### config.mk
export PLATFORM = ihp-sg13g2
export DESIGN_NAME = cdb_arbiter
export DESIGN_NICKNAME = d
export VERILOG_FILES = /design/src/rtl/cdb_arbiter.sv
export SDC_FILE = /design/constraint.sdc
export NUM_CORES = 1
export LEC_CHECK = 0
export BUFFER_PORTS_ARGS = -buffer_cell sg13g2_buf_4
export CORE_ASPECT_RATIO = 1.4
export CORE_MARGIN = 24
export CORE_UTILIZATION = 30
export DETAILED_ROUTE_END_ITERATION = 10
export PLACE_DENSITY_LB_ADDON = 0.08
export REMOVE_ABC_BUFFERS = 1
export SETUP_SLACK_MARGIN = 0.5
export SYNTH_ARGS = -nofsm -noshare
export SYNTH_HDL_FRONTEND = slang
export SYNTH_SLANG_ARGS = --single-unit
### constraint.sdc
create_clock -name clock -period 1.17 [get_ports clock]
set_input_delay 0.1755 -clock clock [delete_from_list [all_inputs] [get_ports clock]]
set_output_delay 0.1755 -clock clock [all_outputs]
set_load 0.02 [all_outputs]
### src/rtl/cdb_arbiter.sv
// cdb_arbiter -- round-robin arbiter for the common data bus (CDB).
//
// Several execution units compete for one result broadcast slot per cycle.
// The grant (req_ready) is combinational; the winning tag/data are
// registered and broadcast one cycle after the handshake.
//
// Optional feature: define CDB_ARB_PERF_EN to add the 16-bit saturating
// conflict_count output (cycles with two or more simultaneous requests).
//
// Ports:
//   clock          in   single clock, rising-edge
//   reset_n        in   asynchronous active-low reset
//   flush          in   drop all pending requests this cycle
//   req_valid      in   [NUM_REQ]        per-unit result ready
//   req_tag        in   [NUM_REQ*W]      per-unit ROB tag, unit i at [i*W +: W]
//   req_data       in   [NUM_REQ*32]     per-unit result, unit i at [i*32 +: 32]
//   req_ready      out  [NUM_REQ]        one-hot grant
//   cdb_valid      out  broadcast valid (one-cycle pulse per handshake)
//   cdb_tag        out  [W]              broadcast ROB tag
//   cdb_data       out  [32]             broadcast result
//   conflict_count out  [16]             only with CDB_ARB_PERF_EN
module cdb_arbiter #(
  parameter int NUM_REQ        = 3,
  parameter int ROB_ADDR_WIDTH = 4
) (
  input  logic                               clock,
  input  logic                               reset_n,
  input  logic                               flush,
  input  logic [NUM_REQ-1:0]                 req_valid,
  input  logic [NUM_REQ*ROB_ADDR_WIDTH-1:0]  req_tag,
  input  logic [NUM_REQ*32-1:0]              req_data,
  output logic [NUM_REQ-1:0]                 req_ready,
  output logic                               cdb_valid,
  output logic [ROB_ADDR_WIDTH-1:0]          cdb_tag,
  output logic [31:0]                        cdb_data
`ifdef CDB_ARB_PERF_EN
  ,
  output logic [15:0]                        conflict_count
`endif
);

  localparam int PTR_W = (NUM_REQ > 1) ? $clog2(NUM_REQ) : 1;

  logic [PTR_W-1:0]          rr_ptr_q, rr_ptr_d;
  logic                      cdb_valid_q, cdb_valid_d;
  logic [ROB_ADDR_WIDTH-1:0] cdb_tag_q, cdb_tag_d;
  logic [31:0]               cdb_data_q, cdb_data_d;
  logic [NUM_REQ-1:0]        grant_s;
  logic [PTR_W-1:0]          grant_idx_s;
  logic                      handshake_s;

  // Round-robin scan starting at rr_ptr; grant is suppressed during flush
  // and while reset is asserted.
  always_comb begin
    int  idx;
    logic found;
    grant_s     = '0;
    grant_idx_s = '0;
    found       = 1'b0;
    idx         = 0;
    if (!flush && reset_n) begin
      for (int k = 0; k < NUM_REQ; k++) begin
        idx = int'(rr_ptr_q) + k;
        if (idx >= NUM_REQ) begin
          idx = idx - NUM_REQ;
        end else begin
          idx = idx;
        end
        if (!found && req_valid[idx]) begin
          grant_s[idx] = 1'b1;
          grant_idx_s  = idx[PTR_W-1:0];
          found        = 1'b1;
        end else begin
          found = found;
        end
      end
    end else begin
      found = 1'b0;
    end
  end

  // Grant only ever lands on a valid unit, so any grant bit is a handshake.
  assign handshake_s = |grant_s;
  assign req_ready   = grant_s;

  // Next-state: capture the winner, advance or hold the pointer, and
  // restart the scan from unit 0 on flush.
  always_comb begin
    cdb_valid_d = handshake_s;
    cdb_tag_d   = cdb_tag_q;
    cdb_data_d  = cdb_data_q;
    rr_ptr_d    = rr_ptr_q;
    if (flush) begin
      rr_ptr_d = '0;
    end else if (handshake_s) begin
      cdb_tag_d  = req_tag[grant_idx_s*ROB_ADDR_WIDTH +: ROB_ADDR_WIDTH];
      cdb_data_d = req_data[grant_idx_s*32 +: 32];
      if (grant_idx_s == PTR_W'(NUM_REQ - 1)) begin
        rr_ptr_d = '0;
      end else begin
        rr_ptr_d = grant_idx_s + PTR_W'(1);
      end
    end else begin
      rr_ptr_d = rr_ptr_q;
    end
  end

  // Broadcast and pointer registers.
  always_ff @(posedge clock or negedge reset_n) begin
    if (!reset_n) begin
      cdb_valid_q <= 1'b0;
      cdb_tag_q   <= '0;
      cdb_data_q  <= 32'h0;
      rr_ptr_q    <= '0;
    end else begin
      cdb_valid_q <= cdb_valid_d;
      cdb_tag_q   <= cdb_tag_d;
      cdb_data_q  <= cdb_data_d;
      rr_ptr_q    <= rr_ptr_d;
    end
  end

  assign cdb_valid = cdb_valid_q;
  assign cdb_tag   = cdb_tag_q;
  assign cdb_data  = cdb_data_q;

`ifdef CDB_ARB_PERF_EN
  logic [15:0] conflict_q, conflict_d;

  // True when two or more units request in the same cycle.
  function automatic logic multi_req(input logic [NUM_REQ-1:0] v);
    int n;
    n = 0;
    for (int i = 0; i < NUM_REQ; i++) begin
      n = n + int'(v[i]);
    end
    return (n >= 2);
  endfunction

  // Saturating conflict counter; not cleared by flush.
  always_comb begin
    conflict_d = conflict_q;
    if (!flush && multi_req(req_valid) && (conflict_q != 16'hFFFF)) begin
      conflict_d = conflict_q + 16'd1;
    end else begin
      conflict_d = conflict_q;
    end
  end

  // Conflict counter register.
  always_ff @(posedge clock or negedge reset_n) begin
    if (!reset_n) begin
      conflict_q <= 16'h0;
    end else begin
      conflict_q <= conflict_d;
    end
  end

  assign conflict_count = conflict_q;
`endif

endmodule

# After elaboration in Yosys (flattened, before gate mapping)
# Index checks and enable logic that the tools add are counted.
[classes]
addsub = 6
mul = 0
n_div = 0
order_cmp = 9
eq_ne = 1
shifts = 2
mux = 38
n_bitwise = 3
reduce_logical = 12
[op_table]
columns = ["operator", "count"]
rows = [
  ["32-bit two-way mux", 6],
  ["32-bit by 1-bit >= comparator with 1-bit output (second input constant)", 3],
  ["32-bit by 4-bit < comparator with 1-bit output (second input constant)", 3],
  ["96-bit by 8-bit variable part select with 32-bit output", 1],
  ["3-bit two-way mux", 6],
  ["2-bit two-way mux", 7],
  ["1-bit two-way mux", 13],
  ["12-bit by 5-bit variable part select with 4-bit output", 1],
  ["3-bit by 2-bit subtractor with 4-bit output (second input constant)", 2],
  ["1-bit binary-select mux with 2-bit select", 3],
  ["1-bit demux with 2-bit select", 3],
  ["3-bit by 2-bit >= comparator with 1-bit output (second input constant)", 2],
  ["1-bit logical AND", 6],
  ["3-bit OR", 2],
  ["2-bit by 1-bit adder with 3-bit output (second input constant)", 1],
  ["2-bit by 2-bit adder with 3-bit output (second input constant)", 1],
  ["1-bit zero test", 3],
  ["3-bit OR reduction", 1],
  ["2-bit by 2-bit subtractor with 3-bit output (second input constant)", 1],
  ["2-bit by 1-bit adder with 2-bit output (second input constant)", 1],
  ["2-bit equality test (second input constant)", 1],
  ["2-bit >= comparator (second input constant)", 1],
  ["2-bit AND reduction", 1],
  ["2-bit nonzero test", 1],
  ["1-bit inverter", 1],
]
[totals]
register_bits = 39
latch_bits = 0
mem_bits_rw = 0
rom_bits = 0
input_bits = 114
out_inout_bits = 40
word_cells = 75
n_memories = 0

# Depth between registers and ports, before layout
# Gate-level depths: netlist of the first run.
[logic_depth]
word_depth = 20
ltp_mapped = 7
ltp_nobuf = 4

# Worst setup path after synthesis of the first run
# No wires, ideal clock.
[synth_timing]
kind = "register to register"
from = "reg rr_ptr_q[0]"
to = "reg cdb_data_q[12] (netlist: cdb_data[12])"
setup_ps = 138
t_arrival_ps = 905
t_required_ps = 1032
setup_slack_ps = 127
stages_incl_launch_ff = 7
n_path_buf = 2
period_less_slack_ps = 1043
cell_sequence = "dfrbpq_1 nand2b_1 a221oi_1 buf_2 buf_1 nor2b_1 a221oi_1"
[synth_via]
elab_chain_len = 18
elab_cells_between_ends = 61
classes_between = "add/sub: 5; order compare: 9; shift: 1; mux: 35; bitwise: 2; reduce/logical: 9"
[synth_rtl]
columns = ["element", "line_no", "rtl"]
rows = [
  ["start, declared", "44", "logic [PTR_W-1:0] rr_ptr_q, rr_ptr_d;"],
  ["start signal, assigned", "119", "rr_ptr_q <= rr_ptr_d;"],
  ["branches (longest 14 deep; another with 32-bit by 1-bit >= comparator with 1-bit output)", "n/a", ""],
  ["3-bit two-way mux (*)", "69", "if (!found && req_valid[idx]) begin"],
  ["3-bit two-way mux (*)", "61", "if (!flush && reset_n) begin"],
  ["named net req_ready[2]", "32", "output logic [NUM_REQ-1:0] req_ready,"],
  ["3-bit OR reduction (*)", "83", "assign handshake_s = |grant_s;"],
  ["2-bit AND reduction (no source line) (*)", "n/a", ""],
  ["end signal, assigned", "118", "cdb_data_q <= cdb_data_d;"],
  ["end, declared", "47", "logic [31:0] cdb_data_q, cdb_data_d;"],
]
# Mark *: on every way through the listed nets, which the timed path passes. The select of a mux whose other input is x is not followed.
# A chain may end at the register's enable or synchronous reset.

# Final worst setup path of the first run
[layout_timing]
from = "reg rr_ptr_q[0]"
to = "out req_ready[2]"
[layout_via]
elab_chain_len = 16
elab_cells_between_ends = 54
classes_between = "add/sub: 5; order compare: 9; mux: 31; bitwise: 2; reduce/logical: 7"
[layout_rtl]
columns = ["element", "line_no"]
rows = [
  ["branches (longest 14 deep; another with 32-bit by 1-bit >= comparator with 1-bit output)", "n/a"],
  ["3-bit two-way mux (*)", "69"],
  ["3-bit two-way mux (*)", "61"],
  ["end, declared", "32"],
]
# Every way passes the cells marked *. The select of a mux whose other input is x is not followed.

==> impl.org, run 1 <==
** Critical path
- Largest delay contributor family on the critical path :: buffers and inverters
- Crit path buffers/inverters :: 3
- Type of the worst setup path :: reg2out
- CP required :: 990 ps
- Critical path's largest stage delay :: 220 ps
- The worst setup path is captured at an output pin.
- Cells along the critical path :: nand2b_1 -> a221oi_1 -> buf_2 -> buf_8 -> buf_16
- For the worst setup path, the data arrival time is 980 ps.
- The slowest stage of the critical path is the sg13g2_a221oi_1 cell.
- Critical path launch point type :: register
- Worst-path maximum fanout :: 6

** Placement
- Once placement finished, the instance area stood at 7220 um^2.
- After legalization and detailed placement, the total HPWL measured 12500 um.
- Weighted congestion reported at the end of routability-driven placement :: 0.564
- Prior to clock tree synthesis, the placed netlist has a worst setup slack of -63.0 ps.
- Port Buffers :: 153

** Synthesis
- Mapped Cells :: 305
- After synthesis the netlist holds a flip-flop and latch count of 39.
- Most used standard cells in the synthesized netlist :: 39 x sg13g2_dfrbpq_1, 39 x sg13g2_inv_1, 38 x sg13g2_a21o_1, 38 x sg13g2_a221oi_1
- The synthesized netlist contains 21 unique library cells.
- By area the synthesized netlist is led by sg13g2_dfrbpq_1 42%, sg13g2_a221oi_1 12%, sg13g2_a21o_1 11%.
- Share of the yosys chip area belonging to registers :: 42.0%
- The most used flip-flop cell after synthesis is sg13g2_dfrbpq_1.
- Count of yosys warnings during synthesis :: 1
- Share of Yosys cell area claimed by the top area cell type :: 42.0%
- The synthesized netlist occupies a cell area of 4550 um^2.
- Each instance of the synthesized netlist takes up on average 14.9 um^2.
- Of all cell types, the one taking the most synthesized area is sg13g2_dfrbpq_1.

** Global route
- Antenna violations before repair :: 0
- The first global-routing pass estimated 22600 um of wire.
- In the global route stage, overall resource usage came out at 7.06%.
- Maximum number of pins on one net before global-route repair :: 9
- Summed over all layers, the global routing overflow is 0.
- Number of global-route vias before repair :: 3058

** Pwr
- Net switching is 19.7% of the power.
- In this run the power spent charging and discharging nets is 798 uW.
- Dividing total power by cell area gives a power density of 485 nW/um^2.
- The internal portion of the total power is 3.26 mW.
- Total power for the finished layout comes to 4.05 mW.
- For this design the static power due to leakage is 472 nW.
- Of the total power, registers draw 52.2%.
- Combinational logic burns 25.1% of the power.
- Per report_power, the clock group accounts for 22.7% of the total.
- Max VDD drop :: 8820 uV

** Min path
- The worst hold path belongs to the class in2reg.

** Flow run
- The tool flagged a number of max-cap violations equal to 0.

** STA
- Unrepaired setup endpoints after global routing :: yes
- In this run the tightest slew margin relative to its limit is 92.0%.
- Worst setup skew after layout :: 0.742 ps
- Transition time at the pin with the least slew margin :: 199 ps
- Worst hold-check slack :: 175 ps
- Static timing analysis puts the maximum clock frequency at 862 MHz.
- Summed over all failing endpoints, the final setup total negative slack is 0 ps.
- Counting I/O delays and the setup requirement, the final critical path takes 1160 ps.
- The number of hold violations in the final report was 0.
- Crit path setup slack, layout :: 9.69 ps
- Final worst path period share :: 99.2%
- Final setup violating endpoints :: 0
- The number of max-fanout violations in the final report is 0.
- Max-slew violations :: 0

** Routing
- Number of routed nets with antenna violations :: 0
- Violation count after the first detailed-routing iteration :: 152
- Routed Wire Length :: 15100 um
- Total Metal4 wirelength after detailed routing :: 154 um
- The routed layout has 2762 vias.
- Drt pass-1 iters :: 4
- The detailed router used layers up to and including Metal4.
- After detailed routing, the number of vias per cell comes to 5.33.
- DRC :: 0
- Dividing the detail-routed wire length by the instance count gives 29.2 um.
- Detailed-routing wirelength on Metal2 :: 8840 um
- In the detailed route, the total length drawn on Metal3 is 6110 um.

** Die
- Measured along the x axis, the die boundary spans 152 um.
- Core Area :: 14500 um^2
- During tapcell insertion the tool placed 0 well taps.
- Boundary pin count :: 154
- Die Ht :: 194 um
- Die Area :: 29400 um^2
- For this configuration, the core starts out at a cell density of 31.3%.
- Row generation in the floorplan step produced 37 rows.

** Clock network
- TritonCTS created 9 clock buffers.
- Clock slew at reported path FFs :: 30 ps
- TritonCTS clock tree :: built
- TritonCTS Sinks :: 39
- Clock tree synthesis selected as its root buffer the cell sg13g2_buf_8.
- The clock tree synthesis step divided the H-tree into 3 levels.
- Later-pin clock latency in the skew report :: 170 ps
- The clock passes through at most 2 buffers.

** Layout
- 0 antenna diodes ended up in the layout.
- Once layout is done, the placed cells without fillers occupy 8360 um^2.
- After the last flow step, the layout net total stands at 633.
- Synth-to-Final Area Change :: 84.0%
- Fraction of layout cells with a size suffix above 1 :: 49.0%

** Run status
- The run finished with clean final reports.
## worst paths after layout
check	from	endpoint	slack, ps	cells after the start
min in group asynchronous	reset_n	cdb_data[23]$_DFFE_PN0P_	410	3
max in group asynchronous	reset_n	cdb_tag[0]$_DFFE_PN0P_	550	5
hold / removal	req_data[80]	cdb_data[16]$_DFFE_PN0P_	170	3
hold reg to reg	cdb_data[30]$_DFFE_PN0P_	cdb_data[30]$_DFFE_PN0P_	310	2
setup / recovery	rr_ptr_q[0]$_DFFE_PN0P_	req_ready[2]	10	5
setup reg to reg	rr_ptr_q[1]$_DFFE_PN0P_	cdb_data[17]$_DFFE_PN0P_	20	8
## cell type report
class,count,area [um^2]
clock buffers,9,212
clock inverters,1,5.44
fillers,821,6140
inverters,39,218
multi-input cells,202,2160
flip-flops and latches,39,1970
repair buffers,228,3790
## worst min-delay path, cell delays in order
cell and delay, ps:
sg13g2_buf_4 60, sg13g2_nor2b_2 40, sg13g2_a221oi_1 40
## sequential cells by signal, indices dropped and copies added (netlist names)
| signal | count |
|---|---|
| cdb_tag | 4 |
| cdb_data | 32 |
| cdb_valid | 1 |
| rr_ptr_q | 2 |
## per-stage QoR
step / utilization, % / cells
floorplan: - / 280
global placement: 49.8 / 491
detailed placement: 49.8 / 491
CTS: 56.1 / 513
global route: 57.7 / 518
finish: 57.7 / 518
## placed cells by master (no fill, tap or decap), types with 2 or more instances in the layout
master           instances
sg13g2_a21o_1           38
sg13g2_nor2b_1          30
sg13g2_nand3b_1          3
sg13g2_nor2b_2           8
sg13g2_buf_1            28
sg13g2_o21ai_1           2
sg13g2_dfrbpq_1          4
sg13g2_buf_8            70
sg13g2_dfrbpq_2         35
sg13g2_a21oi_1          36
sg13g2_nand2b_1          4
sg13g2_a221oi_1         38
sg13g2_buf_2            10
sg13g2_buf_16            6
sg13g2_nand2_1          36
sg13g2_buf_4           123
sg13g2_inv_1            39
## power by group through the flow
stage / combinational (mW) / sequential, mW / clock (mW)
after CTS: 0.993 / 2.10 / 0.950
after detailed placement: 0.842 / 2.07 / 0
after global placement: 0.836 / 2.07 / 0
final: 1.02 / 2.11 / 0.921
after global routing: 1.09 / 2.13 / 1.00
after floorplan: 0.241 / 2.13 / 0
## layer usage
metal	vias up	GRT usage (%)
Metal5	-	0
Metal4	0	0
Metal3	36	10.5
Metal2	1201	18.8
Metal1	1525	-
## what timing repair did
item	in CTS	in global routing
gates resized for setup	90	33
hold buffers	0	0
setup endpoints to repair	101	65
pin swaps	4	11
setup buffers	12	5
## logic make-up (layout without fill, tap and decap cells)
family / Yosys count / count (layout) / synth area share, %
simple gates: 86 / 86 / 16.0
xor+xnor: 1 / 1 / 0.319
buf+inv: 64 / 277 / 11.0
compound gates: 115 / 115 / 30.6
flops: 39 / 39 / 42.0
Note: power is estimated with default switching activity, not from simulation.
==> run 2: changes to the inputs <==
--- a/config.mk
+++ b/config.mk
@@ -13,6 +13,7 @@
 export PLACE_DENSITY_LB_ADDON = 0.08
 export REMOVE_ABC_BUFFERS = 1
 export SETUP_SLACK_MARGIN = 0.5
+export SLEW_MARGIN = 40
 export SYNTH_ARGS = -nofsm -noshare
 export SYNTH_HDL_FRONTEND = slang
 export SYNTH_SLANG_ARGS = --single-unit
==> constraint.sdc (replaced) <==
create_clock -name clock -period 1 [get_ports clock]
set_input_delay 0.15 -clock clock [delete_from_list [all_inputs] [get_ports clock]]
set_output_delay 0.15 -clock clock [all_outputs]
set_load 0.02 [all_outputs]
==> run 2 against run 1 <==
Compared with the run above: the run now ends with setup timing unresolved; flip-flop and latch count is the same; global-route usage unchanged; non-clock buffer count grew 25; final cell count increased by 4.8%; clock power is 17% higher; utilization is 2.8 points higher; hold slack got worse by 35 ps; worst setup slack worse by 160 ps; first-iteration DRC count is 25% lower; die area stayed put; combinational power grew 24%; largest cell class unchanged.
==> impl.org, run 2 (synthesized netlist as in run 1, its figures left out) <==
** Pwr
- Leakage dissipation :: 458 nW (was 472 nW)
- Sum of internal, switching and leakage power :: 4.82 mW (was 4.05 mW)
- The worst supply voltage drop on vdd was 11200 uV (was 8820 uV).
- The power density over the cells is 550 nW/um^2 (was 485 nW/um^2).

** Critical path
- The critical path required time was 850 ps (was 990 ps).
- The cell with the biggest individual delay on the critical path is sg13g2_dfrbpq_2 (was sg13g2_a221oi_1).
- The startpoint type of the worst setup path is a register (unchanged).
- Capturing element type of the critical path :: output pin (unchanged)
- Crit path buffers/inverters :: 3 (unchanged)
- Crit-path most repeated cell :: sg13g2_buf_8
- Critical path's largest stage delay :: 200 ps (was 220 ps)
- Worst-path maximum fanout :: 5 (was 6)
- The family with the most delay on the worst path is buffers and inverters (unchanged).
- Type of the worst setup path :: reg2out (unchanged)
- Cells along the critical path: a21o_1 -> a221oi_1 -> buf_4 -> buf_8 -> buf_8 (was nand2b_1 -> a221oi_1 -> buf_2 -> buf_8 -> buf_16).
- The worst path arrival time is 1000 ps (was 980 ps).

** Layout
- The leading cell type in the layout, fill and taps excluded was sg13g2_buf_4 (unchanged).
- The area added between synthesis and finish is 92.9% (was 84.0%).
- Number of fillers in the final layout :: 779 (was 821)
- The final cell count without fillers came to 543 (was 518).
- Final standard cell utilization of the core :: 60.5% (was 57.7%)
- The flip-flop count of the largest register, all copies and words added came to 32 (unchanged).
- The fraction of layout cells with a size suffix above 1 came to 50.1% (was 49.0%).
- Commonest non-fill, non-tap cells in the layout: 118 x sg13g2_buf_4, 71 x sg13g2_buf_8, 50 x sg13g2_buf_1 (was 123 x sg13g2_buf_4, 70 x sg13g2_buf_8, 39 x sg13g2_inv_1).
- The number of antenna cells inserted is 0 (unchanged).
- Multi-input gate area :: 2210 um^2 (was 2160 um^2)
- Sequential Area :: 1980 um^2 (was 1970 um^2)
- The final layout net count is 658 (was 633).

** STA
- The number of endpoints failing setup at the final stage is 39 (was 0).
- The worst-case headroom to the max-slew limit was 92.2% (was 92.0%).
- The worst hold slack was 140 ps (was 175 ps).
- Min Clock Period, post-route :: 1150 ps
- Count of endpoints failing hold in the final timing report :: 0 (unchanged)
- Unrepaired setup endpoints after global routing: yes (unchanged).
- Final worst path period share :: 115%
- Crit path setup slack, layout :: -152 ps (was 9.69 ps)
- The slew of the pin with the lowest slew margin came to 196 ps (was 199 ps).
- Worst setup skew after layout :: 1.89 ps (was 0.742 ps)
- The max-slew violation total from the final report was 0 (unchanged).
- The number of max-fanout violations in the final report came to 0 (unchanged).
- Based on the critical path, the design can be clocked at up to 868 MHz.

** Min path
- Hold crit path type :: in2reg (unchanged)

** Flow run
- The number of violations of the max-capacitance limit was 0 (unchanged).

** Routing
- Routed Wire Length :: 15200 um (was 15100 um)
- The final routed wire length divided by cell count was 28.0 um (was 29.2 um).
- The average vias per placed instance was 5.32 (was 5.33).
- The number of DRC markers in iteration 0 is 114 (was 152).
- DRC :: 0 (unchanged)
- The number of detailed-route iterations in the first pass was 4 (unchanged).
- The remaining number of nets flagged by the antenna check after routing came to 0 (unchanged).
- The total vias in the final route was 2888 (was 2762).

** Placement
- The total instance count after detailed placement came to 502 (was 491).
- The number of I/O port buffers is 153 (unchanged).
- Weighted congestion reported at the end of routability-driven placement :: 0.566 (was 0.564)
- The total half-perimeter wirelength after legalization and detailed placement was 12500 um (about the same).
- Pre-CTS worst setup slack :: -274 ps (was -63.0 ps)

** Run status
- Outcome: finished, violations left (was finished clean).
- The final reports fail on setup timing.

** Global route
- Number of global-route vias before repair :: 3164 (was 3058)
- The maximum number of pins on one net before global-route repair came to 9 (unchanged).
- The wire length of the first global-routing pass came to 22800 um (was 22600 um).
- The initial antenna violation count was 0 (unchanged).
- Total congestion overflow after global routing :: 0 (unchanged)
- Total track usage :: 7.06% (unchanged)

** Die
- The total core area was 14500 um^2 (unchanged).
- The die span in x was 152 um (unchanged).
- Tapcells :: 0 (unchanged)
- The cell row count was 37 (unchanged).
- The floorplan die area was 29400 um^2 (unchanged).
- The count of boundary I/O pins is 154 (unchanged).
- The die extent in y came to 194 um (unchanged).
- Initial core utilization :: 31.3% (unchanged)

** Clock network
- The deepest level of the CTS H-tree came to 3 (unchanged).
- Clock slew at reported path FFs :: 30 ps (about the same)
- The insertion delay to the later sink of the worst-skew pair was 170 ps (about the same).
- The largest buffer count on any clock path came to 2 (unchanged).
- Clock root cell :: sg13g2_buf_8 (unchanged)
- The clock buffer count from CTS is 9 (unchanged).
- TritonCTS clock tree :: built (unchanged)
- The total clock sinks is 39 (unchanged).
## run 2: routing by layer
| metal | vias up | wire (um) | GRT usage, % | part of all wire [%] |
|---|---|---|---|---|
| Metal1 | 1573 | - | - | - |
| Metal4 | 0 | 179 | 0.126 | 1.2 |
| Metal5 | - | 0 | 0 | 0 |
| Metal2 | 1286 | 8850 | 18.7 | 58 |
| Metal3 | 29 | 6190 | 10.5 | 41 |
## run 2: stage by stage
stage | setup TNS, ps | area [um^2]
3_5_place_dp | -8380 | 7300
6_report | -4100 | 8770
4_1_cts | -3810 | 8420
2_1_floorplan | -84350 | 4260
5_1_grt | -6850 | 8770
3_3_place_gp | -7060 | 7300
## run 2: area by class of cell
cell class,count,area share [%]
Clock buffer,9,2.42
Multi-Input combinational cell,202,25.2
Timing Repair Buffer,253,47.3
Sequential cell,39,22.6
Inverter,39,2.48
Clock inverter,1,0.0621
## run 2: repair_timing
item / in CTS / in global routing
gates resized for setup: 109 / 40
pin swaps: 13 / 11
gates cloned: 0 / 0
setup endpoints to repair: 113 / 87
hold buffers: 0 / 0
setup buffers: 24 / 7
endpoints found under the hold margin: 0 / 0
## run 2: worst paths after layout
kind	startpoint	endpoint	slack [ps]	cells past startpoint
min in group asynchronous	reset_n	cdb_data[15]$_DFFE_PN0P_	270	2
setup / recovery	rr_ptr_q[1]$_DFFE_PN0P_	req_ready[1]	-150	5
hold / removal	req_data[80]	cdb_data[16]$_DFFE_PN0P_	140	3
setup reg to reg	rr_ptr_q[1]$_DFFE_PN0P_	cdb_data[27]$_DFFE_PN0P_	-140	7
hold reg to reg	cdb_data[3]$_DFFE_PN0P_	cdb_data[3]$_DFFE_PN0P_	320	2
max in group asynchronous	reset_n	cdb_tag[3]$_DFFE_PN0P_	510	4
## run 2: where the power goes
part / switching [mW] / total [mW] / internal [mW]
Clock: 0.416 / 1.08 / 0.663
Sequential: 0.110 / 2.48 / 2.37
Combinational: 0.425 / 1.26 / 0.839
## run 2: tightest hold or removal path: cells and delay by family
kind / cells / cell delay, ps
buffers and inverters: 1 / 60
and+or+nand+nor: 1 / 40
AOI/OAI and AO/OA: 1 / 30
==> run 3: changes to the inputs <==
--- a/config.mk
+++ b/config.mk
@@ -5,6 +5,7 @@
 export SDC_FILE = /design/constraint.sdc
 export NUM_CORES = 1
 export LEC_CHECK = 0
+export ABC_AREA = 1
 export BUFFER_PORTS_ARGS = -buffer_cell sg13g2_buf_4
 export CORE_ASPECT_RATIO = 1.4
 export CORE_MARGIN = 24
==> run 3 against run 2 <==
Compared with the run above: the flow still finishes with violations (setup timing); area after synthesis rose by 14%; final cell count rose by 22%; non-clock buffer count rose by 19; worst setup slack got worse by 340 ps; sequential power rose by 45%; hold slack improved by 97 ps; clock skew rose by 1.0 ps; synthesized cell count rose by 34%; sequential share of layout area fell by 2.1 points; flip-flop and latch count did not move; largest power group is now combinational logic.
==> impl.org, run 3 <==
** STA
- The share of the cycle needed by the critical path after routing was 149% (was 115%).
- The number of hold violations in the final report is 0 (unchanged).
- The minimum period implied by the final worst setup slack was 1490 ps (was 1150 ps).
- Worst setup skew after layout :: 2.89 ps (was 1.89 ps)
- Unrepaired setup endpoints after global routing :: yes (unchanged)
- The fmax is 671 MHz (was 868 MHz).
- The number of max-fanout violations in the final report is 0 (unchanged).
- Max-slew violations :: 0 (unchanged)
- The slew of the pin with the lowest slew margin was 190 ps (was 196 ps).
- Final setup violating endpoints :: 42 (was 39)
- Worst slew slack as a fraction of its limit :: 92.4% (was 92.2%)
- Crit path setup slack, layout :: -491 ps (was -152 ps)

** Clock network
- The cell at the root of the clock tree is sg13g2_buf_8 (unchanged).
- The total clock sinks came to 39 (unchanged).
- Later-pin clock latency in the skew report :: 170 ps (about the same)
- H-tree depth :: 3 (unchanged)
- Clock slew at reported path FFs :: 30 ps (about the same)
- TritonCTS clock tree :: built (unchanged)
- The clock buffer count from CTS is 9 (unchanged).
- The largest buffer count on any clock path is 2 (unchanged).

** Layout
- The post-route core utilization came to 57.5% (was 60.5%).
- Fraction of layout cells with a size suffix above 1 :: 52.1% (was 50.1%)
- Sequential Area :: 1980 um^2 (about the same)
- Leading cell type in the layout, fill and taps excluded :: sg13g2_buf_4 (unchanged)
- Number of nets in the layout :: 777 (was 658)
- Multi-input gate area :: 3000 um^2 (was 2210 um^2)
- Ant. Diodes :: 0 (unchanged)
- The flip-flop count of the largest register, all copies and words added came to 32 (unchanged).
- The layout filler cell count was 979 (was 779).
- The area added between synthesis and finish was 86.1% (was 92.9%).
- Commonest non-fill, non-tap cells in the layout :: 121 x sg13g2_buf_4, 120 x sg13g2_nand2_1, 78 x sg13g2_buf_8 (was 118 x sg13g2_buf_4, 71 x sg13g2_buf_8, 50 x sg13g2_buf_1)

** Critical path
- The most frequent cell on the critical path is sg13g2_nand2_2 (was sg13g2_buf_8).
- CP required :: 1050 ps (was 850 ps)
- The critical path capture point type is a register (was output pin).
- Crit path DAT :: 1540 ps (was 1000 ps)
- Critical path's largest stage delay :: 210 ps (was 200 ps)
- The worst reg2reg path depth is 15 (was 7).
- Cells along the critical path: xnor2_1 -> nand2_2 -> nand3_1 -> buf_1 -> nor3_2 -> nor2b_1 -> nand2_2 -> nand2_2 -> nand2_2 -> nor2b_2 -> buf_8 -> buf_16 -> nor2b_1 -> nand2_1 -> nand2_1 (was a21o_1 -> a221oi_1 -> buf_4 -> buf_8 -> buf_8).
- Worst-path maximum fanout :: 8 (was 5)
- The startpoint type of the worst setup path was a register (unchanged).
- Slowest cell on the critical path :: sg13g2_dfrbpq_2 (unchanged)
- The kind of critical path is reg2reg (was reg2out).

** Global route
- The number of global-route vias before repair was 3566 (was 3164).
- The wire length of the first global-routing pass came to 25800 um (was 22800 um).
- The initial antenna violation count is 0 (unchanged).
- The maximum number of pins on one net before global-route repair was 9 (unchanged).
- Total track usage :: 7.18% (was 7.06%)
- The residual overflow from global routing came to 0 (unchanged).

** Synthesis
- The number of cells produced by synthesis is 408 (was 305).
- Most used standard cells in the synthesized netlist :: 159 x sg13g2_nand2_1, 77 x sg13g2_nand3_1, 39 x sg13g2_dfrbpq_1 (was 39 x sg13g2_dfrbpq_1, 39 x sg13g2_inv_1, 38 x sg13g2_a21o_1, 38 x sg13g2_a221oi_1)
- The count of distinct cell types in the synthesized netlist came to 21 (unchanged).
- The share of the yosys chip area belonging to registers came to 36.9% (was 42.0%).
- Synthesized area :: 5180 um^2 (was 4550 um^2)
- Most area-consuming cells after synthesis: sg13g2_dfrbpq_1 37%, sg13g2_nand2_1 22%, sg13g2_nand3_1 13% (was sg13g2_dfrbpq_1 42%, sg13g2_a221oi_1 12%, sg13g2_a21o_1 11%).
- Mean instance size in the synthesized netlist :: 12.7 um^2 (was 14.9 um^2)
- Number of register bits inferred by synthesis :: 39 (unchanged)
- Share of Yosys cell area claimed by the top area cell type :: 36.9% (was 42.0%)
- Library cell with the highest instance count after synthesis :: sg13g2_nand2_1
- Count of yosys warnings during synthesis :: 1 (unchanged)
- Dominant register cell in the synthesized netlist :: sg13g2_dfrbpq_1 (unchanged)
- Cell taking the most area after synthesis :: sg13g2_dfrbpq_1 (unchanged)

** Die
- The die extent in y came to 203 um (was 194 um).
- Die X-Extent :: 159 um (was 152 um)
- The cell row count is 40 (was 37).
- The floorplan die area was 32400 um^2 (was 29400 um^2).
- The total core area came to 16800 um^2 (was 14500 um^2).
- The count of boundary I/O pins is 154 (unchanged).
- The tap cell count was 0 (unchanged).
- The starting density of the core came to 30.9% (was 31.3%).

** Routing
- Post-detailed-route wirelength per cell :: 26.1 um (was 28.0 um)
- Violation count after the first detailed-routing iteration :: 167 (was 114)
- Ratio of routed vias to standard cells :: 4.93 (was 5.32)
- The remaining routing DRC violations came to 0 (unchanged).
- Drt pass-1 iters :: 5 (was 4)
- The remaining number of nets flagged by the antenna check after routing came to 0 (unchanged).
- The wire length reported by the detailed router is 17300 um (was 15200 um).
- Count of vias placed by the detailed router :: 3265 (was 2888)

** Pwr
- The power density over the cells came to 1030 nW/um^2 (was 550 nW/um^2).
- The final total power came to 9.89 mW (was 4.82 mW).
- Leakage dissipation :: 545 nW (was 458 nW)
- Max VDD drop :: 27800 uV (was 11200 uV)

** Min path
- Hold crit path type :: in2async (was in2reg)

** Placement
- The total half-perimeter wirelength after legalization and detailed placement was 13800 um (was 12500 um).
- The final weighted congestion of routability-driven global placement was 0.557 (was 0.566).
- Port Buffers :: 153 (unchanged)

** Run status
- Violations in the final reports :: setup timing (unchanged)
- Outcome: finished, violations left (unchanged).

** Flow run
- Max capacitance violation total :: 0 (unchanged)
run 3: worst paths after layout:
| check | start | to | slack [ps] |
|---|---|---|---|
| worst max-delay path | rr_ptr_q[0]$_DFFE_PN0P_ | cdb_tag[3]$_DFFE_PN0P_ | -490 |
| worst min-delay path | reset_n | cdb_data[8]$_DFFE_PN0P_ | 240 |
| worst max register to register | rr_ptr_q[0]$_DFFE_PN0P_ | cdb_tag[3]$_DFFE_PN0P_ | -490 |
| worst min register to register | cdb_data[24]$_DFFE_PN0P_ | cdb_data[24]$_DFFE_PN0P_ | 310 |
| max in group asynchronous | reset_n | cdb_data[7]$_DFFE_PN0P_ | 510 |
| min in group clock | req_data[16] | cdb_data[16]$_DFFE_PN0P_ | 250 |
run 3: cell type report:
| class | instances | share of cell area [%] |
|---|---|---|
| Clock inverter | 1 | 0.0565 |
| Inverter | 11 | 1.02 |
| Multi-Input combinational cell | 330 | 31.1 |
| Timing Repair Buffer | 272 | 45.1 |
| Clock buffer | 9 | 2.20 |
| Sequential cell | 39 | 20.5 |
run 3: where the power goes:
group          switching, mW  total, mW  internal, mW
Clock                  0.420       1.08         0.663
Combinational           2.10       5.22          3.12
Sequential             0.363       3.59          3.22
Total                   2.88       9.89          7.00
run 3: logic make-up after synthesis:
group / after synthesis / synth area share (%)
simple gates: 327 / 53.9
compound gates: 2 / 0.350
xor+xnor: 1 / 0.280
flops: 39 / 36.9
buf+inv: 39 / 8.55
run 3: worst max-delay path, delay by kind of cell (launching register included):
family	cells	cell delay [ps]
buffers and inverters	3	300
DFF	1	210
and+or+nand+nor	11	710
xor gates and xnor gates	1	150
run 3: timing repair:
action / CTS / global route
hold buffers: 0 / 0
setup buffers: 37 / 12
resized for setup: 135 / 63
pin swaps: 10 / 24
setup endpoints to repair: 114 / 81
gates cloned: 0 / 0
hold endpoints to repair: 0 / 0
run 3: per-stage QoR:
step                      setup TNS [ps]  setup WS [ps]  hold WS, ps  area [um^2]  cells
after floorplan                   -74830          -1940          247         4800    380
after global placement            -17870           -421          284         7830    602
after detailed placement          -20890           -628          284         7840    603
after CTS                         -17900           -449          230         9200    650
after global routing              -24720           -617          225         9630    662
final                             -19270           -491          237         9630    662
run 3: layer usage:
| metal | up-vias | track usage, % | routed length (um) |
|---|---|---|---|
| Metal5 | - | 0 | 7 |
| Metal4 | 2 | 0 | 230 |
| Metal3 | 43 | 10.1 | 6590 |
| Metal2 | 1387 | 19.8 | 10500 |
| Metal1 | 1833 | - | - |
